This run uses the ASAP7 PDK with modified .lib files. The gates' delay, capacitance and power values were changed, so the results differ from those of the original ASAP7. The other PDK files (.lef, .gds, wire RC) are unchanged.

==> src/rtl/add_reservation_station_if.sv <==
// Issue, CDB and adder-dispatch signals of the adder reservation station.
// The master modport drives issue/CDB/adder status; the slave (the station) drives the rest.
interface add_reservation_station_if #(
    parameter int DATA_W = 8,
    parameter int TAG_W  = 3
);
    logic              issue_valid;
    logic              issue_ready;
    logic [DATA_W-1:0] issue_src1_val;
    logic [TAG_W-1:0]  issue_src1_tag;
    logic [DATA_W-1:0] issue_src2_val;
    logic [TAG_W-1:0]  issue_src2_tag;
    logic [TAG_W-1:0]  issue_tag;
    logic              cdb_valid;
    logic [TAG_W-1:0]  cdb_tag;
    logic [DATA_W-1:0] cdb_data;
    logic              add_status;
    logic [TAG_W-1:0]  add_tag_ip;
    logic [DATA_W-1:0] source_reg1;
    logic [DATA_W-1:0] source_reg2;
    logic [2:0]        rs_count;

    modport master (
        output issue_valid, issue_src1_val, issue_src1_tag, issue_src2_val, issue_src2_tag,
        output cdb_valid, cdb_tag, cdb_data, add_status,
        input  issue_ready, issue_tag, add_tag_ip, source_reg1, source_reg2, rs_count
    );

    modport slave (
        input  issue_valid, issue_src1_val, issue_src1_tag, issue_src2_val, issue_src2_tag,
        input  cdb_valid, cdb_tag, cdb_data, add_status,
        output issue_ready, issue_tag, add_tag_ip, source_reg1, source_reg2, rs_count
    );
endinterface

==> src/rtl/add_reservation_station.sv <==
// Tomasulo reservation station for the adder: holds issued adds until both operands
// are known, dispatches one ready entry at a time, and frees entries on their own CDB tag.
module add_reservation_station #(
    parameter int NUM_ENTRIES = 3,
    parameter int DATA_W      = 8,
    parameter int TAG_W       = 3,
    parameter int TAG_BASE    = 1
) (
    input logic clk,
    input logic rst_n,
    add_reservation_station_if.slave bus
);
    localparam int N = NUM_ENTRIES;

    logic [N-1:0]      busy_q, busy_d, disp_q, disp_d;
    logic [DATA_W-1:0] v1_q [N];
    logic [DATA_W-1:0] v1_d [N];
    logic [DATA_W-1:0] v2_q [N];
    logic [DATA_W-1:0] v2_d [N];
    logic [TAG_W-1:0]  q1_q [N];
    logic [TAG_W-1:0]  q1_d [N];
    logic [TAG_W-1:0]  q2_q [N];
    logic [TAG_W-1:0]  q2_d [N];
    logic [TAG_W-1:0]  add_tag_q, add_tag_d;
    logic [DATA_W-1:0] src1_q, src1_d, src2_q, src2_d;
    logic [2:0]        cnt_q, cnt_d;

    logic       free_found, cand_found, cdb_hit, do_issue, do_dispatch;
    logic [2:0] free_idx, cand_idx;

    function automatic logic [TAG_W-1:0] own_tag(input int i);
        return TAG_W'(TAG_BASE + i);
    endfunction

    // Priority pickers scan downward so the lowest index wins.
    always_comb begin
        free_found = 1'b0;
        free_idx   = '0;
        cand_found = 1'b0;
        cand_idx   = '0;
        for (int i = N - 1; i >= 0; i--) begin
            if (!busy_q[i]) begin
                free_found = 1'b1;
                free_idx   = 3'(i);
            end
            if (busy_q[i] && !disp_q[i] && q1_q[i] == '0 && q2_q[i] == '0) begin
                cand_found = 1'b1;
                cand_idx   = 3'(i);
            end
        end
    end

    assign cdb_hit     = bus.cdb_valid && (bus.cdb_tag != '0);
    assign do_issue    = bus.issue_valid && free_found;
    assign do_dispatch = cand_found && !bus.add_status && (add_tag_q == '0);

    always_comb begin
        busy_d    = busy_q;
        disp_d    = disp_q;
        v1_d      = v1_q;
        v2_d      = v2_q;
        q1_d      = q1_q;
        q2_d      = q2_q;
        add_tag_d = '0;
        src1_d    = src1_q;
        src2_d    = src2_q;
        cnt_d     = '0;
        for (int i = 0; i < N; i++) begin
            if (busy_q[i]) begin
                if (cdb_hit && q1_q[i] == bus.cdb_tag) begin
                    v1_d[i] = bus.cdb_data;
                    q1_d[i] = '0;
                end
                if (cdb_hit && q2_q[i] == bus.cdb_tag) begin
                    v2_d[i] = bus.cdb_data;
                    q2_d[i] = '0;
                end
                // Only a dispatched entry can be completed by its own tag.
                if (bus.cdb_valid && bus.cdb_tag == own_tag(i) && disp_q[i]) begin
                    busy_d[i] = 1'b0;
                    disp_d[i] = 1'b0;
                end
            end
            if (do_dispatch && 3'(i) == cand_idx) begin
                add_tag_d = own_tag(i);
                src1_d    = v1_q[i];
                src2_d    = v2_q[i];
                disp_d[i] = 1'b1;
            end
            if (do_issue && 3'(i) == free_idx) begin
                busy_d[i] = 1'b1;
                disp_d[i] = 1'b0;
                v1_d[i]   = bus.issue_src1_val;
                q1_d[i]   = bus.issue_src1_tag;
                v2_d[i]   = bus.issue_src2_val;
                q2_d[i]   = bus.issue_src2_tag;
                if (cdb_hit && bus.issue_src1_tag == bus.cdb_tag) begin
                    v1_d[i] = bus.cdb_data;
                    q1_d[i] = '0;
                end
                if (cdb_hit && bus.issue_src2_tag == bus.cdb_tag) begin
                    v2_d[i] = bus.cdb_data;
                    q2_d[i] = '0;
                end
            end
        end
        for (int i = 0; i < N; i++) begin
            cnt_d = cnt_d + 3'(busy_d[i]);
        end
    end

    always_ff @(posedge clk or negedge rst_n) begin
        if (!rst_n) begin
            busy_q    <= '0;
            disp_q    <= '0;
            add_tag_q <= '0;
            src1_q    <= '0;
            src2_q    <= '0;
            cnt_q     <= '0;
            for (int i = 0; i < N; i++) begin
                v1_q[i] <= '0;
                v2_q[i] <= '0;
                q1_q[i] <= '0;
                q2_q[i] <= '0;
            end
        end else begin
            busy_q    <= busy_d;
            disp_q    <= disp_d;
            add_tag_q <= add_tag_d;
            src1_q    <= src1_d;
            src2_q    <= src2_d;
            cnt_q     <= cnt_d;
            for (int i = 0; i < N; i++) begin
                v1_q[i] <= v1_d[i];
                v2_q[i] <= v2_d[i];
                q1_q[i] <= q1_d[i];
                q2_q[i] <= q2_d[i];
            end
        end
    end

    assign bus.issue_ready = free_found;
    assign bus.issue_tag   = TAG_W'(TAG_BASE) + TAG_W'(free_idx);
    assign bus.add_tag_ip  = add_tag_q;
    assign bus.source_reg1 = src1_q;
    assign bus.source_reg2 = src2_q;
    assign bus.rs_count    = cnt_q;
endmodule

==> src/flat_wrapper.sv <==
// flat-port wrapper written by rule: the top's interface ports become plain ports
module add_reservation_station_flat 
#(
    parameter int NUM_ENTRIES = 3,
    parameter int DATA_W      = 8,
    parameter int TAG_W       = 3,
    parameter int TAG_BASE    = 1
)
  (clk, rst_n, bus_issue_valid, bus_issue_src1_val, bus_issue_src1_tag, bus_issue_src2_val, bus_issue_src2_tag, bus_cdb_valid, bus_cdb_tag, bus_cdb_data, bus_add_status, bus_issue_ready, bus_issue_tag, bus_add_tag_ip, bus_source_reg1, bus_source_reg2, bus_rs_count);
  add_reservation_station_if #(.DATA_W(DATA_W), .TAG_W(TAG_W)) bus_i ();
  input logic clk;
  input logic rst_n;
  input wire logic [$bits(bus_i.issue_valid)-1:0] bus_issue_valid;
  input wire logic [$bits(bus_i.issue_src1_val)-1:0] bus_issue_src1_val;
  input wire logic [$bits(bus_i.issue_src1_tag)-1:0] bus_issue_src1_tag;
  input wire logic [$bits(bus_i.issue_src2_val)-1:0] bus_issue_src2_val;
  input wire logic [$bits(bus_i.issue_src2_tag)-1:0] bus_issue_src2_tag;
  input wire logic [$bits(bus_i.cdb_valid)-1:0] bus_cdb_valid;
  input wire logic [$bits(bus_i.cdb_tag)-1:0] bus_cdb_tag;
  input wire logic [$bits(bus_i.cdb_data)-1:0] bus_cdb_data;
  input wire logic [$bits(bus_i.add_status)-1:0] bus_add_status;
  output wire logic [$bits(bus_i.issue_ready)-1:0] bus_issue_ready;
  output wire logic [$bits(bus_i.issue_tag)-1:0] bus_issue_tag;
  output wire logic [$bits(bus_i.add_tag_ip)-1:0] bus_add_tag_ip;
  output wire logic [$bits(bus_i.source_reg1)-1:0] bus_source_reg1;
  output wire logic [$bits(bus_i.source_reg2)-1:0] bus_source_reg2;
  output wire logic [$bits(bus_i.rs_count)-1:0] bus_rs_count;
  assign bus_i.issue_valid = bus_issue_valid;
  assign bus_i.issue_src1_val = bus_issue_src1_val;
  assign bus_i.issue_src1_tag = bus_issue_src1_tag;
  assign bus_i.issue_src2_val = bus_issue_src2_val;
  assign bus_i.issue_src2_tag = bus_issue_src2_tag;
  assign bus_i.cdb_valid = bus_cdb_valid;
  assign bus_i.cdb_tag = bus_cdb_tag;
  assign bus_i.cdb_data = bus_cdb_data;
  assign bus_i.add_status = bus_add_status;
  assign bus_issue_ready = bus_i.issue_ready;
  assign bus_issue_tag = bus_i.issue_tag;
  assign bus_add_tag_ip = bus_i.add_tag_ip;
  assign bus_source_reg1 = bus_i.source_reg1;
  assign bus_source_reg2 = bus_i.source_reg2;
  assign bus_rs_count = bus_i.rs_count;
  add_reservation_station #(.NUM_ENTRIES(NUM_ENTRIES), .DATA_W(DATA_W), .TAG_W(TAG_W), .TAG_BASE(TAG_BASE)) u_core (.clk(clk), .rst_n(rst_n), .bus(bus_i));
endmodule
==> config.mk <==
export PLATFORM = asap7
export DESIGN_NAME = add_reservation_station_flat
export DESIGN_NICKNAME = d
export VERILOG_FILES = /design/src/rtl/add_reservation_station_if.sv /design/src/rtl/add_reservation_station.sv /design/src/flat_wrapper.sv
export SDC_FILE = /design/constraint.sdc
export NUM_CORES = 1
export LEC_CHECK = 0
export BUFFER_PORTS_ARGS = -buffer_cell BUFx2_ASAP7_75t_R
export CAP_MARGIN = 20
export CORE_MARGIN = 1.5
export CORE_UTILIZATION = 39
export CORNER = TC
export CTS_CLUSTER_DIAMETER = 10
export CTS_CLUSTER_SIZE = 40
export DETAILED_ROUTE_END_ITERATION = 10
export MAX_ROUTING_LAYER = M5
export PLACE_DENSITY = 0.59
export SLEW_MARGIN = 30
export SYNTH_ARGS = -nofsm -noshare
export SYNTH_HDL_FRONTEND = slang
export SYNTH_SLANG_ARGS = --single-unit
export TC_NLDM_LIB_FILES = /design/modified/asap7sc7p5t_AO_RVT_TT_nldm_211120.lib /design/modified/asap7sc7p5t_INVBUF_RVT_TT_nldm_220122.lib /design/modified/asap7sc7p5t_OA_RVT_TT_nldm_211120.lib /design/modified/asap7sc7p5t_SIMPLE_RVT_TT_nldm_211120.lib /design/modified/asap7sc7p5t_SEQ_RVT_TT_nldm_220123.lib
==> constraint.sdc <==
# times in ps, capacitances in fF
create_clock -name clk -period 720 [get_ports clk]
set_clock_uncertainty 5 [all_clocks]
set_input_delay 36 -clock clk [delete_from_list [all_inputs] [get_ports clk]]
set_output_delay 36 -clock clk [all_outputs]
set_load 5 [all_outputs]
==> asap7_excerpts/config.mk <==
# Excerpt of asap7/config.mk
# A value set with ?= is a default, which the design's own settings replace.
export DONT_USE_CELLS          = *x1p*_ASAP7* *xp*_ASAP7*
export DONT_USE_CELLS          += SDF* ICG*
export MIN_ROUTING_LAYER       ?= M2
export MIN_CLK_ROUTING_LAYER   ?= M4
export MAX_ROUTING_LAYER       ?= M7
==> asap7_excerpts/tech.lef <==
# Excerpt of asap7/lef/asap7_tech_1x_201209.lef
LAYER M1
  TYPE ROUTING ;
  DIRECTION VERTICAL ;
  PITCH 0.036 ;
  WIDTH 0.018 ;
END M1
LAYER M2
  TYPE ROUTING ;
  DIRECTION HORIZONTAL ;
  WIDTH 0.018 ;
  PITCH 0.045 0.036 ;
END M2
LAYER M3
  TYPE ROUTING ;
  DIRECTION VERTICAL ;
  PITCH 0.036 ;
  WIDTH 0.018 ;
END M3
LAYER M4
  TYPE ROUTING ;
  DIRECTION HORIZONTAL ;
  PITCH 0.048 ;
  WIDTH 0.024 ;
END M4
LAYER M5
  TYPE ROUTING ;
  DIRECTION VERTICAL ;
  PITCH 0.048 ;
  WIDTH 0.024 ;
END M5
LAYER M6
  TYPE ROUTING ;
  DIRECTION HORIZONTAL ;
  PITCH 0.064 ;
  WIDTH 0.032 ;
END M6
LAYER M7
  TYPE ROUTING ;
  DIRECTION VERTICAL ;
  PITCH 0.064 ;
  WIDTH 0.032 ;
  TYPE ROUTING ;
  DIRECTION VERTICAL ;
END M7
# Excerpt of asap7/lef/asap7sc7p5t_28_R_1x_220121a.lef
SITE asap7sc7p5t
  CLASS CORE ;
  SIZE 0.054 BY 0.270 ;
END asap7sc7p5t
==> asap7_excerpts/setRC.tcl <==
# Excerpt of asap7/setRC.tcl
# kohm/um and fF/um, for estimates until the routed wires are extracted.
set_layer_rc -layer M2 -resistance 4.62311E-02 -capacitance 1.84542E-01
set_layer_rc -layer M3 -resistance 3.63251E-02 -capacitance 1.53955E-01
set_layer_rc -layer M4 -resistance 2.03083E-02 -capacitance 1.89434E-01
set_layer_rc -layer M5 -resistance 1.93005E-02 -capacitance 1.71593E-01
set_layer_rc -layer M6 -resistance 1.18619E-02 -capacitance 1.76146E-01
set_layer_rc -layer M7 -resistance 1.25311E-02 -capacitance 1.47030E-01
set_wire_rc -signal -resistance 3.23151E-02 -capacitance 1.73323E-01
set_wire_rc -clock -resistance 5.13971E-02 -capacitance 1.44549E-01
==> asap7_excerpts/modified/cells.lib <==
/* modified .lib (not the original values) */
/* An excerpt, not the whole library; the values are the modified ones that the flow read. It holds,
   for a selection of cell families, the type with the most total area after synthesis of run 1. It
   also covers part of the worst setup path after layout of run 1. Delay tables are given for some
   arcs of that path, cut to the rows and columns near its slews and loads. Where several tables fit
   an arc's edges, the slowest sets its delay; tables that set no delay on this path are left out.
   Further tables are examples, with their first few index points only. All files have the units and
   conditions of the first. Other cells, attributes and tables are omitted. */
/* /design/modified/asap7sc7p5t_AO_RVT_TT_nldm_211120.lib (modified) */
library (asap7sc7p5t_AO_RVT_TT_nldm_211120) {
  delay_model : table_lookup;
  capacitive_load_unit (1,ff);
  leakage_power_unit : "1pW";
  time_unit : "1ps";
  voltage_unit : "1V";
  nom_voltage : 0.7;
  lu_table_template (delay_template_7x7_x1) {
    variable_1 : input_net_transition;
    variable_2 : total_output_net_capacitance;
  }
  power_lut_template (power_template_7x7_x1) {
    variable_1 : input_transition_time;
    variable_2 : total_output_net_capacitance;
  }
  cell (AO21x1_ASAP7_75t_R) {
    area : 0.08748;
    pin (Y) {
      direction : output;
      function : "(A1 * A2) + (B)";
      max_capacitance : 46.08;
      timing () {
        related_pin : "B";
        timing_sense : positive_unate;
        timing_type : combinational;
        when : "(!A1 * A2)";
        cell_rise (delay_template_7x7_x1) {
          index_1 ("80, 160, 320");
          index_2 ("2.88, 5.76, 11.52");
          values ( \
            "51.954, 67.9848, 99.78", \
            "62.5165, 78.5073, 110.223", \
            "75.942, 91.9748, 123.688" \
          );
        }
      }
    }
    pin (A1) {
      direction : input;
      capacitance : 0.522663;
      rise_capacitance : 0.522663;
      fall_capacitance : 0.51463;
    }
    pin (A2) {
      direction : input;
      capacitance : 0.535819;
      rise_capacitance : 0.535819;
      fall_capacitance : 0.535433;
    }
    pin (B) {
      direction : input;
      capacitance : 0.536493;
      rise_capacitance : 0.530639;
      fall_capacitance : 0.536493;
    }
  }
  cell (AO222x2_ASAP7_75t_R) {
    area : 0.17496;
    leakage_power () {
      value : 303.547;
    }
    pin (Y) {
      direction : output;
      function : "(A1 * A2) + (B1 * B2) + (C1 * C2)";
      max_capacitance : 92.16;
      internal_power () {
        related_pin : "C2";
        when : "(!A1 * !A2 * !B1 * !B2 * C1)";
        rise_power (power_template_7x7_x1) {
          index_1 ("5, 10");
          index_2 ("1.44, 2.88");
          values ( \
            "0.119272, 0.124431", \
            "0.117789, 0.122709" \
          );
        }
      }
    }
    pin (A1) {
      direction : input;
      capacitance : 0.515081;
      rise_capacitance : 0.508317;
      fall_capacitance : 0.515081;
    }
    pin (A2) {
      direction : input;
      capacitance : 0.483786;
      rise_capacitance : 0.48378;
      fall_capacitance : 0.483786;
    }
    pin (B1) {
      direction : input;
      capacitance : 0.511734;
      rise_capacitance : 0.505497;
      fall_capacitance : 0.511734;
    }
    pin (B2) {
      direction : input;
      capacitance : 0.469103;
      rise_capacitance : 0.469103;
      fall_capacitance : 0.467919;
    }
    pin (C1) {
      direction : input;
      capacitance : 0.553795;
      rise_capacitance : 0.553795;
      fall_capacitance : 0.552949;
    }
    pin (C2) {
      direction : input;
      capacitance : 0.51304;
      rise_capacitance : 0.51304;
      fall_capacitance : 0.50628;
    }
  }
}
/* /design/modified/asap7sc7p5t_INVBUF_RVT_TT_nldm_220122.lib (modified) */
library (asap7sc7p5t_INVBUF_RVT_TT_nldm_211120) {
  lu_table_template (delay_template_7x7_x1) {
    variable_1 : input_net_transition;
    variable_2 : total_output_net_capacitance;
  }
  power_lut_template (power_template_7x7_x1) {
    variable_1 : input_transition_time;
    variable_2 : total_output_net_capacitance;
  }
  cell (BUFx2_ASAP7_75t_R) {
    area : 0.0729;
    leakage_power () {
      value : 201.91;
    }
    pin (Y) {
      direction : output;
      function : "A";
      max_capacitance : 92.16;
      timing () {
        related_pin : "A";
        timing_sense : positive_unate;
        timing_type : combinational;
        cell_rise (delay_template_7x7_x1) {
          index_1 ("5, 10, 20");
          index_2 ("1.44, 2.88, 5.76");
          values ( \
            "18.6816, 22.3392, 28.9302", \
            "20.6426, 24.2234, 30.9352", \
            "24.2064, 27.8114, 34.3733" \
          );
        }
      }
    }
    pin (A) {
      direction : input;
      capacitance : 0.523593;
      rise_capacitance : 0.523593;
      fall_capacitance : 0.523545;
    }
  }
  cell (INVx1_ASAP7_75t_R) {
    area : 0.04374;
    leakage_power () {
      value : 69.576;
    }
    pin (Y) {
      direction : output;
      function : "!A";
      max_capacitance : 46.08;
      timing () {
        related_pin : "A";
        timing_sense : negative_unate;
        timing_type : combinational;
        cell_rise (delay_template_7x7_x1) {
          index_1 ("40, 80");
          index_2 ("0.72, 1.44, 2.88");
          values ( \
            "19.6124, 25.8732, 35.2951", \
            "26.3547, 35.1541, 48.4259" \
          );
        }
      }
      internal_power () {
        related_pin : "A";
        rise_power (power_template_7x7_x1) {
          index_1 ("5, 10, 20");
          index_2 ("0.72, 1.44");
          values ( \
            "0.0972608, 0.0998056", \
            "0.0929896, 0.0953904", \
            "0.091492, 0.0930096" \
          );
        }
      }
    }
    pin (A) {
      direction : input;
      capacitance : 0.737714;
      rise_capacitance : 0.737714;
      fall_capacitance : 0.73738;
    }
  }
  cell (INVx3_ASAP7_75t_R) {
    area : 0.0729;
    pin (Y) {
      direction : output;
      function : "!A";
      max_capacitance : 92.16;
      timing () {
        related_pin : "A";
        timing_sense : negative_unate;
        timing_type : combinational;
        cell_rise (delay_template_7x7_x1) {
          index_1 ("80, 160");
          index_2 ("5.76, 11.52, 23.04");
          values ( \
            "39.3874, 55.1833, 78.3247", \
            "53.7507, 75.5836, 107.899" \
          );
        }
      }
    }
    pin (A) {
      direction : input;
      capacitance : 2.10256;
      rise_capacitance : 2.10123;
      fall_capacitance : 2.10256;
    }
  }
}
/* /design/modified/asap7sc7p5t_OA_RVT_TT_nldm_211120.lib (modified) */
library (asap7sc7p5t_OA_RVT_TT_nldm_211120) {
  lu_table_template (delay_template_7x7_x1) {
    variable_1 : input_net_transition;
    variable_2 : total_output_net_capacitance;
  }
  cell (OAI22x1_ASAP7_75t_R) {
    area : 0.1458;
    leakage_power () {
      value : 314.94;
    }
    pin (Y) {
      direction : output;
      function : "(!A1 * !A2) + (!B1 * !B2)";
      max_capacitance : 46.08;
      timing () {
        related_pin : "A1";
        timing_sense : negative_unate;
        timing_type : combinational;
        cell_rise (delay_template_7x7_x1) {
          index_1 ("5, 10, 20");
          index_2 ("0.72, 1.44");
          values ( \
            "10.9435, 14.0764", \
            "12.2638, 15.4059", \
            "14.6838, 18.113" \
          );
        }
      }
    }
    pin (A1) {
      direction : input;
      capacitance : 1.11308;
      rise_capacitance : 1.09639;
      fall_capacitance : 1.11308;
    }
    pin (A2) {
      direction : input;
      capacitance : 1.25653;
      rise_capacitance : 1.25653;
      fall_capacitance : 1.25454;
    }
    pin (B1) {
      direction : input;
      capacitance : 1.0179;
      rise_capacitance : 1.01615;
      fall_capacitance : 1.0179;
    }
    pin (B2) {
      direction : input;
      capacitance : 1.16666;
      rise_capacitance : 1.16666;
      fall_capacitance : 1.15055;
    }
  }
}
/* /design/modified/asap7sc7p5t_SIMPLE_RVT_TT_nldm_211120.lib (modified) */
library (asap7sc7p5t_SIMPLE_RVT_TT_nldm_211120) {
  lu_table_template (delay_template_7x7_x1) {
    variable_1 : input_net_transition;
    variable_2 : total_output_net_capacitance;
  }
  cell (AND3x1_ASAP7_75t_R) {
    area : 0.08748;
    pin (Y) {
      direction : output;
      function : "(A * B * C)";
      max_capacitance : 46.08;
      timing () {
        related_pin : "A";
        timing_sense : positive_unate;
        timing_type : combinational;
        cell_rise (delay_template_7x7_x1) {
          index_1 ("20, 40, 80");
          index_2 ("5.76, 11.52");
          values ( \
            "72.5686, 107.13", \
            "80.2506, 114.756", \
            "90.6483, 125.61" \
          );
        }
      }
    }
    pin (A) {
      direction : input;
      capacitance : 0.648731;
      rise_capacitance : 0.648012;
      fall_capacitance : 0.648731;
    }
    pin (B) {
      direction : input;
      capacitance : 0.608317;
      rise_capacitance : 0.608317;
      fall_capacitance : 0.595211;
    }
    pin (C) {
      direction : input;
      capacitance : 0.607519;
      rise_capacitance : 0.607519;
      fall_capacitance : 0.593205;
    }
  }
  cell (AND4x1_ASAP7_75t_R) {
    area : 0.10206;
    leakage_power () {
      value : 109.632;
    }
    pin (Y) {
      direction : output;
      function : "(A * B * C * D)";
      max_capacitance : 46.08;
    }
    pin (A) {
      direction : input;
      capacitance : 0.654082;
      rise_capacitance : 0.652809;
      fall_capacitance : 0.654082;
    }
    pin (B) {
      direction : input;
      capacitance : 0.607773;
      rise_capacitance : 0.607773;
      fall_capacitance : 0.595286;
    }
    pin (C) {
      direction : input;
      capacitance : 0.604234;
      rise_capacitance : 0.604234;
      fall_capacitance : 0.589699;
    }
    pin (D) {
      direction : input;
      capacitance : 0.624557;
      rise_capacitance : 0.624557;
      fall_capacitance : 0.610282;
    }
  }
  cell (FAx1_ASAP7_75t_R) {
    area : 0.20412;
    leakage_power () {
      value : 316.162;
    }
    pin (CON) {
      direction : output;
      function : "(!A * !B) + (!A * !CI) + (!B * !CI)";
      max_capacitance : 46.08;
    }
    pin (SN) {
      direction : output;
      function : "(A * B * !CI) + (A * !B * CI) + (!A * B * CI) + (!A * !B * !CI)";
      max_capacitance : 46.08;
      timing () {
        related_pin : "B";
        timing_sense : non_unate;
        timing_type : combinational;
        cell_fall (delay_template_7x7_x1) {
          index_1 ("40, 80");
          index_2 ("0.72, 1.44");
          values ( \
            "86.2005, 111.226", \
            "105.971, 133.742" \
          );
        }
      }
    }
    pin (A) {
      direction : input;
      capacitance : 1.99139;
      rise_capacitance : 1.98739;
      fall_capacitance : 1.99139;
    }
    pin (B) {
      direction : input;
      capacitance : 2.17641;
      rise_capacitance : 2.17549;
      fall_capacitance : 2.17641;
    }
    pin (CI) {
      direction : input;
      capacitance : 1.62896;
      rise_capacitance : 1.62661;
      fall_capacitance : 1.62896;
    }
  }
  cell (NAND2x1_ASAP7_75t_R) {
    area : 0.08748;
    leakage_power () {
      value : 162.399;
    }
    pin (Y) {
      direction : output;
      function : "(!A) + (!B)";
      max_capacitance : 46.08;
      timing () {
        related_pin : "A";
        timing_sense : negative_unate;
        timing_type : combinational;
        cell_rise (delay_template_7x7_x1) {
          index_1 ("5, 10, 20");
          index_2 ("0.72, 1.44, 2.88");
          values ( \
            "11.6224, 14.9423, 21.4175", \
            "13.5436, 16.9725, 23.4261", \
            "17.6408, 21.005, 27.5387" \
          );
        }
      }
    }
    pin (A) {
      direction : input;
      capacitance : 1.27734;
      rise_capacitance : 1.27734;
      fall_capacitance : 1.23062;
    }
    pin (B) {
      direction : input;
      capacitance : 1.27753;
      rise_capacitance : 1.27561;
      fall_capacitance : 1.27753;
    }
  }
  cell (NOR2x1_ASAP7_75t_R) {
    area : 0.08748;
    leakage_power () {
      value : 158.381;
    }
    pin (Y) {
      direction : output;
      function : "(!A * !B)";
      max_capacitance : 46.08;
      timing () {
        related_pin : "A";
        timing_sense : negative_unate;
        timing_type : combinational;
        cell_rise (delay_template_7x7_x1) {
          index_1 ("5, 10, 20");
          index_2 ("0.72, 1.44, 2.88");
          values ( \
            "9.30614, 12.1194, 17.6615", \
            "10.8138, 13.6492, 19.2202", \
            "13.2076, 16.3627, 21.9635" \
          );
        }
      }
    }
    pin (A) {
      direction : input;
      capacitance : 1.17159;
      rise_capacitance : 1.12758;
      fall_capacitance : 1.17159;
    }
    pin (B) {
      direction : input;
      capacitance : 1.1901;
      rise_capacitance : 1.1901;
      fall_capacitance : 1.18721;
    }
  }
  cell (OR2x2_ASAP7_75t_R) {
    area : 0.08748;
    leakage_power () {
      value : 165.205;
    }
    pin (Y) {
      direction : output;
      function : "(A) + (B)";
      max_capacitance : 92.16;
      timing () {
        related_pin : "A";
        timing_sense : positive_unate;
        timing_type : combinational;
        cell_rise (delay_template_7x7_x1) {
          index_1 ("5, 10");
          index_2 ("1.44, 2.88, 5.76");
          values ( \
            "19.0639, 22.5401, 28.7585", \
            "20.8816, 24.3742, 30.5955" \
          );
        }
      }
    }
    pin (A) {
      direction : input;
      capacitance : 0.542187;
      rise_capacitance : 0.53014;
      fall_capacitance : 0.542187;
    }
    pin (B) {
      direction : input;
      capacitance : 0.557217;
      rise_capacitance : 0.557217;
      fall_capacitance : 0.555928;
    }
  }
  cell (TIEHIx1_ASAP7_75t_R) {
    area : 0.04374;
    leakage_power () {
      value : 1.80628;
    }
    pin (H) {
      direction : output;
      function : "1";
    }
  }
  cell (XOR2x2_ASAP7_75t_R) {
    area : 0.16038;
    leakage_power () {
      value : 272.796;
    }
    pin (Y) {
      direction : output;
      function : "(A * !B) + (!A * B)";
      max_capacitance : 92.16;
      timing () {
        related_pin : "A";
        timing_sense : positive_unate;
        timing_type : combinational;
        when : "!B";
        cell_rise (delay_template_7x7_x1) {
          index_1 ("5, 10");
          index_2 ("1.44, 2.88");
          values ( \
            "36.9557, 43.2232", \
            "38.891, 45.1542" \
          );
        }
      }
    }
    pin (A) {
      direction : input;
      capacitance : 0.948462;
      rise_capacitance : 0.864321;
      fall_capacitance : 0.948462;
    }
    pin (B) {
      direction : input;
      capacitance : 1.00119;
      rise_capacitance : 1.00119;
      fall_capacitance : 0.993267;
    }
  }
}
/* /design/modified/asap7sc7p5t_SEQ_RVT_TT_nldm_220123.lib (modified) */
library (asap7sc7p5t_SEQ_RVT_TT_nldm_220123) {
  lu_table_template (delay_template_7x7) {
    variable_1 : input_net_transition;
    variable_2 : total_output_net_capacitance;
  }
  power_lut_template (passive_power_template_7x1) {
    variable_1 : input_transition_time;
  }
  cell (DFFASRHQNx1_ASAP7_75t_R) {
    area : 0.37908;
    leakage_power () {
      value : 340.495;
    }
    pin (QN) {
      direction : output;
      function : "IQN";
      max_capacitance : 46.08;
      timing () {
        related_pin : "CLK";
        timing_sense : non_unate;
        timing_type : rising_edge;
        cell_fall (delay_template_7x7) {
          index_1 ("20, 40");
          index_2 ("2.88, 5.76, 11.52");
          values ( \
            "110.628, 131.179, 164.259", \
            "119.3, 139.856, 172.96" \
          );
        }
      }
    }
    pin (CLK) {
      direction : input;
      capacitance : 0.541592;
      rise_capacitance : 0.541592;
      fall_capacitance : 0.539482;
      internal_power () {
        when : "(!D * !RESETN * !SETN * !QN)";
        rise_power (passive_power_template_7x1) {
          index_1 ("5, 10");
          values ( \
            "0.253663, 0.250903" \
          );
        }
      }
    }
    pin (D) {
      direction : input;
      capacitance : 0.657164;
      rise_capacitance : 0.657164;
      fall_capacitance : 0.653743;
    }
    pin (RESETN) {
      direction : input;
      capacitance : 0.865554;
      rise_capacitance : 0.865554;
      fall_capacitance : 0.862669;
    }
    pin (SETN) {
      direction : input;
      capacitance : 1.26296;
      rise_capacitance : 1.26037;
      fall_capacitance : 1.26296;
    }
    ff (IQN,IQNN) {
      clear : "!SETN";
      clocked_on : "CLK";
      next_state : "!D";
      preset : "!RESETN";
    }
  }
}
The following results are with the modified .lib, not the original.
* Use of the excerpt's cells after synthesis of run 1
Cells by type:
- DFFASRHQNx1 | number 92, total area 34.875 um^2
- AO222x2 | number 48, total area 8.398 um^2
- INVx1 | number 87, total area 3.805 um^2
- AND4x1 | number 23, total area 2.347 um^2
- OAI22x1 | number 16, total area 2.333 um^2
- NOR2x1 | number 25, total area 2.187 um^2
- OR2x2 | number 24, total area 2.100 um^2
- XOR2x2 | number 12, total area 1.925 um^2
- BUFx2 | number 17, total area 1.239 um^2
- AND3x1 | number 5, total area 0.437 um^2
- NAND2x1 | number 5, total area 0.437 um^2
- FAx1 | number 1, total area 0.204 um^2
- AO21x1 | number 2, total area 0.175 um^2
- INVx3 | number 1, total area 0.073 um^2
- TIEHIx1 | number 1, total area 0.044 um^2
- other types (27) | number 119, total area 14.390 um^2
- total | number 478, total area 74.970 um^2

* Cell delays on the worst setup path of the routed design of run 1
Extracted parasitics: loads include the wires, and delays are computed at the effective capacitance, not at the whole load.
Start of the path: kind reg2reg, launch clock arrival 72.8 ps
Arcs:
- DFFASRHQNx1 | arc CLK to QN, transitions rise to fall, wire delay to the input 0.0 ps, input transition 32.7 ps, load capacitance 7.77 fF, arc delay 147.8 ps, arrival at the output 220.5 ps
- INVx3 | arc A to Y, transitions fall to rise, wire delay to the input 0.8 ps, input transition 110.3 ps, load capacitance 6.55 fF, arc delay 47.2 ps, arrival at the output 268.6 ps
- AND3x1 | arc A to Y, transitions rise to rise, wire delay to the input 0.2 ps, input transition 56.5 ps, load capacitance 11.10 fF, arc delay 115.1 ps, arrival at the output 383.8 ps
- AO21x1 | arc B to Y, transitions rise to rise, wire delay to the input 0.8 ps, input transition 162.4 ps, load capacitance 2.94 fF, arc delay 62.9 ps, arrival at the output 447.6 ps
- FAx1 | arc B to SN, transitions rise to fall, wire delay to the input 0.2 ps, input transition 43.3 ps, load capacitance 0.77 fF, arc delay 89.6 ps, arrival at the output 537.3 ps
- INVx1 | arc A to Y, transitions fall to rise, wire delay to the input 0.1 ps, input transition 58.3 ps, load capacitance 0.69 fF, arc delay 22.4 ps, arrival at the output 559.8 ps
At the end point: data arrival time 559.8 ps, data required time 760.4 ps, path slack 200.6 ps

The following results are with the modified .lib, not the original.
==> flow_summary.yaml, run 1 <==
logic_synthesis:
  synth_most_common_cell: "DFFASRHQNx1"
  synth_xor_area_share_pct: 5.29
  syn_area_um2: 75.0
  yosysWarningCount: 1
  synth_top_cell_by_area: "DFFASRHQNx1"
  synth.distinct_cells: 42
  synth_area_leaders: "DFFASRHQNx1 (47%), AO222x2 (11%), INVx1 (5.1%), AND4x1 (3.1%), OAI22x1 (3.1%)"
  synth_compound_area_share_pct: 22.3
  synthSimpleGateAreaFrac_pct: 16.6
  synth_comb_area_leader: "compound AO/OA/AOI/OAI gates"
  synth_top_area_share_pct: 46.5
  ys_ff_latch: 92
  synthAdderAreaFrac_pct: 0.272
  ys_seq_area_share_pct: 46.5
  synth_cells: 478
  postSynth.asyncResetShare_pct: 100
  yosys_most_used_dff: "DFFASRHQNx1"
  synth_common_cells: "DFFASRHQNx1 (92), INVx1 (87), AO222x2 (48)"
  syn_area_per_cell_um2: 0.157
setup_path:
  start_kind: "register"
  critical_path_class: "register to register"
  worst_setup_path_end_kind: "register"
  worstPathRequired_ps: 760
  arrival_ps: 560
  critPathMaxFanout: 11
route:
  ant_nets: 0
  initialDrtViolationCount: 137
  drt-wirelength-per-cell_um: 2.38
  route.detailed.drc: 0
  via_count: 5522
  routed_via_density: 7.13
  wl_m2_um: 708
  wirelength_um: 1840
  topRoutingLayerUsed: "M5"
  route.m4.wl_um: 156
  dr_wl_m3_um: 908
  first_pass_iters: 4
layout:
  area_delta_synth_final_pct: 19.3
  drive_gt1_share_pct: 39.3
  fillCellCount: 982
  multi_input_area_um2: 33.3
  postLayoutCellArea_um2: 89.5
  antenna_cells: 0
  final_util_pct: 47.9
  ff_latch_area_um2: 34.9
  nets: 708
grt:
  gr-total-overflow: 0
  grt_max_degree: 50
  grt_pass1_vias: 5137
  grt_util_all_layers_pct: 10.0
  grt_pass1_wl_um: 2740
power_and_ir_drop:
  peakVddDrop_mv: 1.75
  p_switching_w: 0.000351
  combPwrFrac_pct: 51.1
  seqPwrFrac_pct: 37.7
  powerDensity_nw_per_um2: 8690
  p_int_w: 0.000427
  clkPwrFrac_pct: 11.2
  p_leak_nw: 78.8
  switching_share_pct: 45.1
die:
  die_area_um2: 284
  die_w_um: 16.9
  die_h_um: 16.9
  io_pins: 64
  std_cell_rows: 50
  core-area_um2: 187
  start_util_pct: 40.2
flow_run:
  drv_cap: 0
clock_tree:
  clock_sinks: 92
  ctsLongestPathBuffers: 2
  clk_pin_slew_ps: 35
  cts_tree: "built"
  cts_post_setup_buffers_inserted: 0
  clk_latency_ps: 74
  cts_inserted_buffers: 9
  root_buffer: "BUFx4"
  h-tree-depth: 3
timing:
  tightest_slew_ps: 172
  layout_setup_ws_ps: 201
  drv_slew: 0
  slew_headroom_pct: 46.3
  setup_violations: 0
  finalHoldViolations: 0
  period_share_pct: 72.1
  period_needed_ps: 519
  timing.fmax_mhz: 1930
  tns_ps: 0
  hold_slack_ps: 5.13
  rsz0062_at_grt: "false"
place:
  pre_cts_slack_ps: 204
  placed_area_um2: 84.1
  gp_congestion: 0.599
  place_hpwl_um: 1240
  port_buffers: 60
hold_path:
  hold_class: "input port to register"
outcome:
  outcome: "completed"
==> power groups by stage <==
stage | clock network, W | logic (W) | registers (W)
after global routing | 0.0000929 | 0.000415 | 0.000297
after detailed placement | 0 | 0.000385 | 0.000298
after CTS | 0.0000889 | 0.000398 | 0.000293
after global placement | 0 | 0.000378 | 0.000297
after floorplan | 0 | 0.000331 | 0.000289
final | 0.0000869 | 0.000397 | 0.000294
==> flip-flops by register name (all words and copies together) (netlist names) <==
signal                  count
u_core.bus.rs_count         2
u_core.disp_q               3
u_core.q1_q                 9
u_core.bus.source_reg1      8
u_core.bus.source_reg2      8
u_core.v1_q                24
u_core.bus.add_tag_ip       2
u_core.busy_q               3
u_core.v2_q                24
u_core.q2_q                 9
==> worst max-delay path, stage by stage (launching register included) <==
cell and delay, ps:
DFFASRHQNx1 148, INVx3 47, AND3x1 115, AO21x1 63
FAx1 90, INVx1 22
==> timing repair <==
| item | 4_1_cts | 5_1_grt |
|---|---|---|
| setup endpoints to repair | 0 | 0 |
| hold endpoints to repair | 116 | 6 |
| hold buffers | 45 | 5 |
==> per-layer routing <==
layer  track usage (%)  up-vias
M2                17.7     3111
M4                1.34       66
M3                15.8      366
M6                   -        0
M1                   -     1979
M7                   -        -
M5                2.51        0
==> cell usage in the layout, fill, tap and decap left out, types with 6 or more instances in the layout <==
master / count
XOR2x2: 12
BUFx4: 10
OR2x2: 24
OA21x2: 19
AND4x1: 23
NOR2x1: 25
AO21x2: 6
BUFx2: 108
XOR2x1: 6
OAI22x1: 16
OR3x1: 21
INVx1: 87
OAI21x1: 19
AO222x2: 48
TIEHIx1: 92
DFFASRHQNx1: 92
==> logic make-up (layout without fill, tap and decap cells) <==
logic type | after synthesis | after routing
buffers and inverters | 118 | 221
other | 2 | 95
DFF | 92 | 92
xor gates and xnor gates | 24 | 24
AOI/OAI and AO/OA | 117 | 117
and+or+nand+nor | 124 | 124
adders and majority gates | 1 | 1
==> cell type report <==
class,count,area share (%)
clock buffer,11,1.30
clock inverter,5,0.473
inverter,90,4.47
multi-input combinational,266,37.2
sequential,92,39.0
tap,100,3.26
tie,95,4.64
timing repair buffer,115,9.65
==> stage by stage <==
step                      instances  power, W
after floorplan                 571  0.000620
final                           774  0.000778
after global placement          706  0.000675
after detailed placement        708  0.000683
after CTS                       769  0.000780
after global routing            774  0.000806
==> worst paths after layout <==
check | to | cells after the start | slack [ps] | startpoint
max | u_core.bus.rs_count[0] | 5 | 201 | u_core.busy_q[0]
min | u_core.v2_q[21] | 3 | 5 | bus_issue_src2_val[5]
max reg2reg | u_core.bus.rs_count[0] | 5 | 201 | u_core.busy_q[0]
min reg2reg | u_core.bus.source_reg1[4] | 2 | 95 | u_core.v1_q[12]
max in group asynchronous | u_core.bus.source_reg1[6] | 5 | 627 | rst_n
min in group asynchronous | u_core.bus.source_reg2[5] | 5 | 9 | rst_n
(Power assumes the default switching activity.)
==> run 2: changes to the inputs <==
clock period = 540 ps   (was 720 ps; I/O delays follow)
The following results are with the modified .lib, not the original.
==> run 2 against run 1 <==
Flip-flop and latch count is the same. First-iteration DRC count grew 27%. Core utilization is 1.5 points higher. Global-route usage grew 0.59 points. Largest power group unchanged. Routed wire length up 3.9%.
==> flow_summary.yaml, run 2 (synthesis gave the netlist of run 1 again) <==
power_and_ir_drop:
  p_int_w: 0.000564
  powerDensity_nw_per_um2: 11300
  combPwrFrac_pct: 50.8
  clkPwrFrac_pct: 11.6
  switching_share_pct: 45.8
  p_leak_nw: 82.6
  peakVddDrop_mv: 3.07
  seqPwrFrac_pct: 37.6
  p_switching_w: 0.000477
die:
  core-area_um2: 187
  io_pins: 64
  start_util_pct: 40.2
  die_w_um: 16.9
  die_area_um2: 284
  std_cell_rows: 50
  die_h_um: 16.9
timing:
  finalHoldViolations: 0
  period_share_pct: 84.4
  period_needed_ps: 455
  tns_ps: 0
  timing.fmax_mhz: 2200
  tightest_slew_ps: 155
  setup_violations: 0
  slew_headroom_pct: 51.5
  drv_slew: 0
  rsz0062_at_grt: "false"
flow_run:
  drv_cap: 0
setup_path:
  reg2reg_slack_ps: 85
  worst_setup_path_end_kind: "register"
  crit_chain: "INVx2, AND4x1, BUFx3, AO21x2, AO222x2, BUFx2"
  critical_path_class: "register to register"
  rr_startpoint: "u_core.busy_q[1]"
  max_stage_delay_ps: 141
  worstPathRequired_ps: 588
  arrival_ps: 504
  start_kind: "register"
  r2r_cells: 6
  critPathMaxFanout: 8
  crit_path_top_delay_cell: "DFFASRHQNx1"
  path_buf_inv: 3
  cpLargestDelayFamily: "flip-flops"
  r2r_end: "u_core.v1_q[7]"
hold_path:
  worstHoldStart: "bus_cdb_data[2]"
  whs_path_depth: 3
  whs_endpoint: "u_core.v2_q[2]"
  hold_class: "input port to register"
grt:
  grt_pass1_vias: 5365
  grt_util_all_layers_pct: 10.6
  grt_pass1_wl_um: 2900
  grt_max_degree: 32
  gr-total-overflow: 0
route:
  drt-wirelength-per-cell_um: 2.39
  ant_nets: 0
  route.detailed.drc: 0
  routed_via_density: 7.15
  via_count: 5718
  initialDrtViolationCount: 174
  first_pass_iters: 4
  wirelength_um: 1910
layout:
  final_common_cell: "BUFx2"
  drive_gt1_share_pct: 41.6
  antenna_cells: 0
  fillCellCount: 970
  nets: 734
  mostFrequentLayoutCells: "BUFx2 (130), DFFASRHQNx1 (92), TIEHIx1 (92), INVx1 (87), AO222x2 (48)"
  reg_top3: "u_core.v1_q x24, u_core.v2_q x24"
  area_delta_synth_final_pct: 23.1
  postLayoutCellArea_um2: 92.3
place:
  port_buffers: 60
  place_hpwl_um: 1290
  placed_area_um2: 84.9
  gp_congestion: 0.603
clock_tree:
  cts_inserted_buffers: 9
  root_buffer: "BUFx4"
  ctsLongestPathBuffers: 2
  cts_post_setup_buffers_inserted: 0
  clk_latency_ps: 76
  h-tree-depth: 3
  cts_tree: "built"
  clock_sinks: 92
  clk_pin_slew_ps: 37
outcome:
  outcome: "completed"
run 2: repair_timing:
item / in CTS / in global routing
endpoints found under the hold margin: 103 / 5
hold buffers: 68 / 3
resized for setup: 0 / 0
run 2: power by group through the flow:
| stage | registers, W | logic, W | clock network (W) |
|---|---|---|---|
| 2_1_floorplan | 0.000386 | 0.000441 | 0 |
| 6_report | 0.000391 | 0.000529 | 0.000121 |
| 3_5_place_dp | 0.000398 | 0.000513 | 0 |
| 5_1_grt | 0.000397 | 0.000555 | 0.000129 |
| 3_3_place_gp | 0.000398 | 0.000507 | 0 |
| 4_1_cts | 0.000391 | 0.000530 | 0.000121 |
run 2: how the worst max path moves through the flow:
stage / startpoint / end / depth (start not counted)
6_report: u_core.busy_q[1] / u_core.v1_q[7] / 6
3_5_place_dp: u_core.q1_q[7] / u_core.bus.source_reg1[7] / 5
5_1_grt: u_core.busy_q[1] / u_core.v1_q[7] / 6
4_1_cts: u_core.busy_q[1] / u_core.v1_q[7] / 6
2_1_floorplan: u_core.busy_q[0] / u_core.bus.rs_count[0] / 7
3_3_place_gp: u_core.q1_q[7] / u_core.bus.source_reg1[6] / 5
run 2: final cells by class:
type	instances	area [µm²]	area share, %
Clock inverter	7	1.30	1.41
Tap cell	100	2.92	3.16
Sequential cell	92	34.9	37.8
Inverter	90	3.99	4.33
Tie cell	95	4.16	4.50
Multi-Input combinational cell	266	33.3	36.1
Timing Repair Buffer	141	10.8	11.7
Clock buffer	9	0.919	0.995
run 2: stage by stage:
stage                     util, %  total power (W)  hold slack (ps)  std cells  setup slack (ps)
after floorplan                 -         0.000827            -10.4        571               112
after global placement       45.2         0.000905             52.8        711              98.9
after detailed placement     45.5         0.000911             22.6        713              98.1
after CTS                    49.3          0.00104            0.285        797              90.0
after global routing         49.4          0.00108           -0.567        800              77.7
final                        49.4          0.00104             2.99        800              84.5
run 2: worst min-delay path, delay by kind of cell:
family                 cells  cell delay, ps
buffers and inverters      2              44
AO/OA/AOI/OAI              1              42
run 2: metal layers:
layer	wire [µm]	global-route usage [%]	vias up	share of wire [%]
M2	709	18.9	3195	37
M4	177	1.45	67	9.3
M1	-	-	2034	-
M6	0	-	0	0
M5	84	2.87	0	4.4
M3	940	16.4	422	49
M7	0	-	-	0
==> run 3: changes to the inputs <==
ABC_AREA = 1   (was default)
PLACE_DENSITY = 0.58   (was 0.59)
clock period = 480 ps   (was 540 ps; I/O delays follow)
The following results are with the modified .lib, not the original.
==> run 3 against run 2 <==
Synthesized cell count is 42% higher. Critical path depth up 2. Largest cell class is now multi-input gates. Via count up 16%. Global-route usage about the same. Sequential share of layout area shrank 8.3 points. Setup slack lost 59 ps. Clock power barely moved. Clock-buffer cell count up 1. Non-clock buffer count stayed put. Maximum frequency increased by 0.31%. Critical endpoint is now u_core.v1_q[20]. Hold slack improved by 1.1 ps. Routed wire length up 27%.
==> flow_summary.yaml, run 3 <==
route:
  via_count: 6646
  drt-wirelength-per-cell_um: 2.42
  first_pass_iters: 2
  wirelength_um: 2440
  initialDrtViolationCount: 70
  dr_wl_m3_um: 1260
  route.detailed.drc: 0
  route.m4.wl_um: 116
  ant_nets: 0
  wl_m2_um: 994
  routed_via_density: 6.60
outcome:
  outcome: "completed"
grt:
  grt_max_degree: 50
  grt_util_all_layers_pct: 10.6
  grt_pass1_wl_um: 3690
  grt_pass1_vias: 6403
  gr-total-overflow: 0
die:
  die_area_um2: 370
  io_pins: 64
  die_w_um: 19.2
  start_util_pct: 39.8
  std_cell_rows: 59
  die_h_um: 19.2
  core-area_um2: 258
layout:
  final_common_cell: "BUFx2"
  final_util_pct: 45.8
  mostFrequentLayoutCells: "BUFx2 (113), NOR2x1 (98), DFFASRHQNx1 (92), TIEHIx1 (92), NOR3x1 (80)"
  drive_gt1_share_pct: 32.5
  postLayoutCellArea_um2: 118
  fillCellCount: 1375
  reg_top3: "u_core.v1_q x24, u_core.v2_q x24"
  nets: 924
  antenna_cells: 0
  area_delta_synth_final_pct: 14.9
logic_synthesis:
  synth_common_cells: "NOR2x1 (98), DFFASRHQNx1 (92), NOR3x1 (80)"
  ys_seq_area_share_pct: 33.9
  synth.distinct_cells: 38
  ys_ff_latch: 92
  yosysWarningCount: 1
  synth_top_area_share_pct: 33.9
  synth_cells: 679
  syn_area_per_cell_um2: 0.151
  postSynth.asyncResetShare_pct: 100
  syn_area_um2: 103
  synth_most_common_cell: "NOR2x1"
  synth_area_leaders: "DFFASRHQNx1 (34%), NOR3x1 (12%), NOR2x1 (8.3%), NAND3x1 (5.0%), OAI21x1 (4.0%)"
  synth_top_cell_by_area: "DFFASRHQNx1"
  yosys_most_used_dff: "DFFASRHQNx1"
timing:
  period_needed_ps: 454
  tightest_slew_ps: 177
  rsz0062_at_grt: "false"
  drv_slew: 0
  finalHoldViolations: 0
  timing.fmax_mhz: 2200
  tns_ps: 0
  hold_slack_ps: 4.07
  layout_setup_ws_ps: 25.9
  period_share_pct: 94.6
  setup_violations: 0
  slew_headroom_pct: 44.8
clock_tree:
  h-tree-depth: 3
  clk_pin_slew_ps: 35
  cts_inserted_buffers: 9
  cts_tree: "built"
  root_buffer: "BUFx4"
  clock_sinks: 92
  ctsLongestPathBuffers: 2
  clk_latency_ps: 75
  cts_post_setup_buffers_inserted: 0
place:
  place_hpwl_um: 1800
  port_buffers: 60
  gp_congestion: 0.614
  placed_area_um2: 113
  pre_cts_slack_ps: 30.6
setup_path:
  crit_chain: "BUFx3, INVx3, NOR2x1, INVx1, OAI21x1, NOR2x1, NOR2x1, NAND2x2"
  worstPathRequired_ps: 525
  path_buf_inv: 3
  crit_top_cell: "NOR2x1"
  max_stage_delay_ps: 98
  cpLargestDelayFamily: "buffers and inverters"
  critPathMaxFanout: 13
  worst_setup_path_end_kind: "register"
  start_kind: "register"
  crit_path_top_delay_cell: "OAI21x1"
  critical_path_class: "register to register"
  arrival_ps: 500
flow_run:
  drv_cap: 0
power_and_ir_drop:
  p_leak_nw: 115
  peakVddDrop_mv: 4.03
  powerDensity_nw_per_um2: 12200
hold_path:
  hold_class: "input port to register"
==> run 3: changes by cell type in the layout (fill, tap and decap cells not counted), moves of 23 or more <==
cell / before / now
AO222x2: 48 / 0
AND4x1: 23 / 0
INVx1: 87 / 41
AOI21x1: 0 / 32
NAND2x1: 5 / 28
NAND3x1: 0 / 32
NOR2x1: 25 / 98
NOR3x1: 0 / 80
==> run 3: worst min-delay path, cell delays in order <==
cell	delay, ps
BUFx2	17
BUFx2	28
NOR2x2	16
OR3x2	21
NAND2x2	9
==> run 3: cell families after synthesis <==
kind of cell    share of synthesized area [%]
xor+xnor                                 3.52
compound gates                           12.4
fa+ha+maj                               0.199
flops                                    33.9
simple gates                             42.9
other cells                            0.0851
buf+inv                                  6.99
==> run 3: path summary, 6_finish.rpt <==
| check | startpoint | end | slack, ps | cells past startpoint |
|---|---|---|---|---|
| max | u_core.busy_q[0] | u_core.v1_q[20] | 26 | 8 |
| max in group asynchronous | rst_n | u_core.v2_q[19] | 397 | 6 |
| min reg2reg | u_core.q1_q[8] | u_core.q1_q[8] | 84 | 1 |
| max reg2reg | u_core.busy_q[0] | u_core.v1_q[20] | 26 | 8 |
| min | bus_cdb_data[6] | u_core.v2_q[22] | 4 | 5 |
| min in group asynchronous | rst_n | u_core.v1_q[2] | 6 | 6 |
==> run 3: cell type report <==
| cell class | count | area, µm² | share of cell area [%] |
|---|---|---|---|
| timing repair buffer | 141 | 11.1 | 9.37 |
| tap | 118 | 3.44 | 2.91 |
| inverter | 51 | 2.54 | 2.15 |
| tie | 95 | 4.16 | 3.52 |
| multi-input combinational | 495 | 60.7 | 51.4 |
| sequential | 92 | 34.9 | 29.5 |
| clock buffer | 10 | 1.06 | 0.901 |
| clock inverter | 5 | 0.335 | 0.284 |
==> run 3: per-layer routing <==
metal | track usage [%] | share of wire (%)
M2 | 19.0 | 41
M3 | 17.2 | 52
M5 | 1.70 | 2.6
M4 | 1.61 | 4.8
M7 | - | 0
M6 | - | 0
==> run 3: power by group <==
part / internal [W] / total, W / switching [W]
clock: 0.0000348 / 0.000123 / 0.0000879
combinational: 0.000253 / 0.000846 / 0.000593
sequential: 0.000364 / 0.000476 / 0.000111
total: 0.000652 / 0.00144 / 0.000793
==> run 3: what timing repair did <==
action | in CTS | in global routing
hold buffers | 55 | 0
hold endpoints to repair | 117 | 0
setup endpoints to repair | 0 | 0
==> run 3: per-stage QoR <==
step | instances | power, W
3_5_place_dp | 937 | 0.00133
6_report | 1007 | 0.00144
2_1_floorplan | 772 | 0.00121
3_3_place_gp | 937 | 0.00133
4_1_cts | 1007 | 0.00146
5_1_grt | 1007 | 0.00151
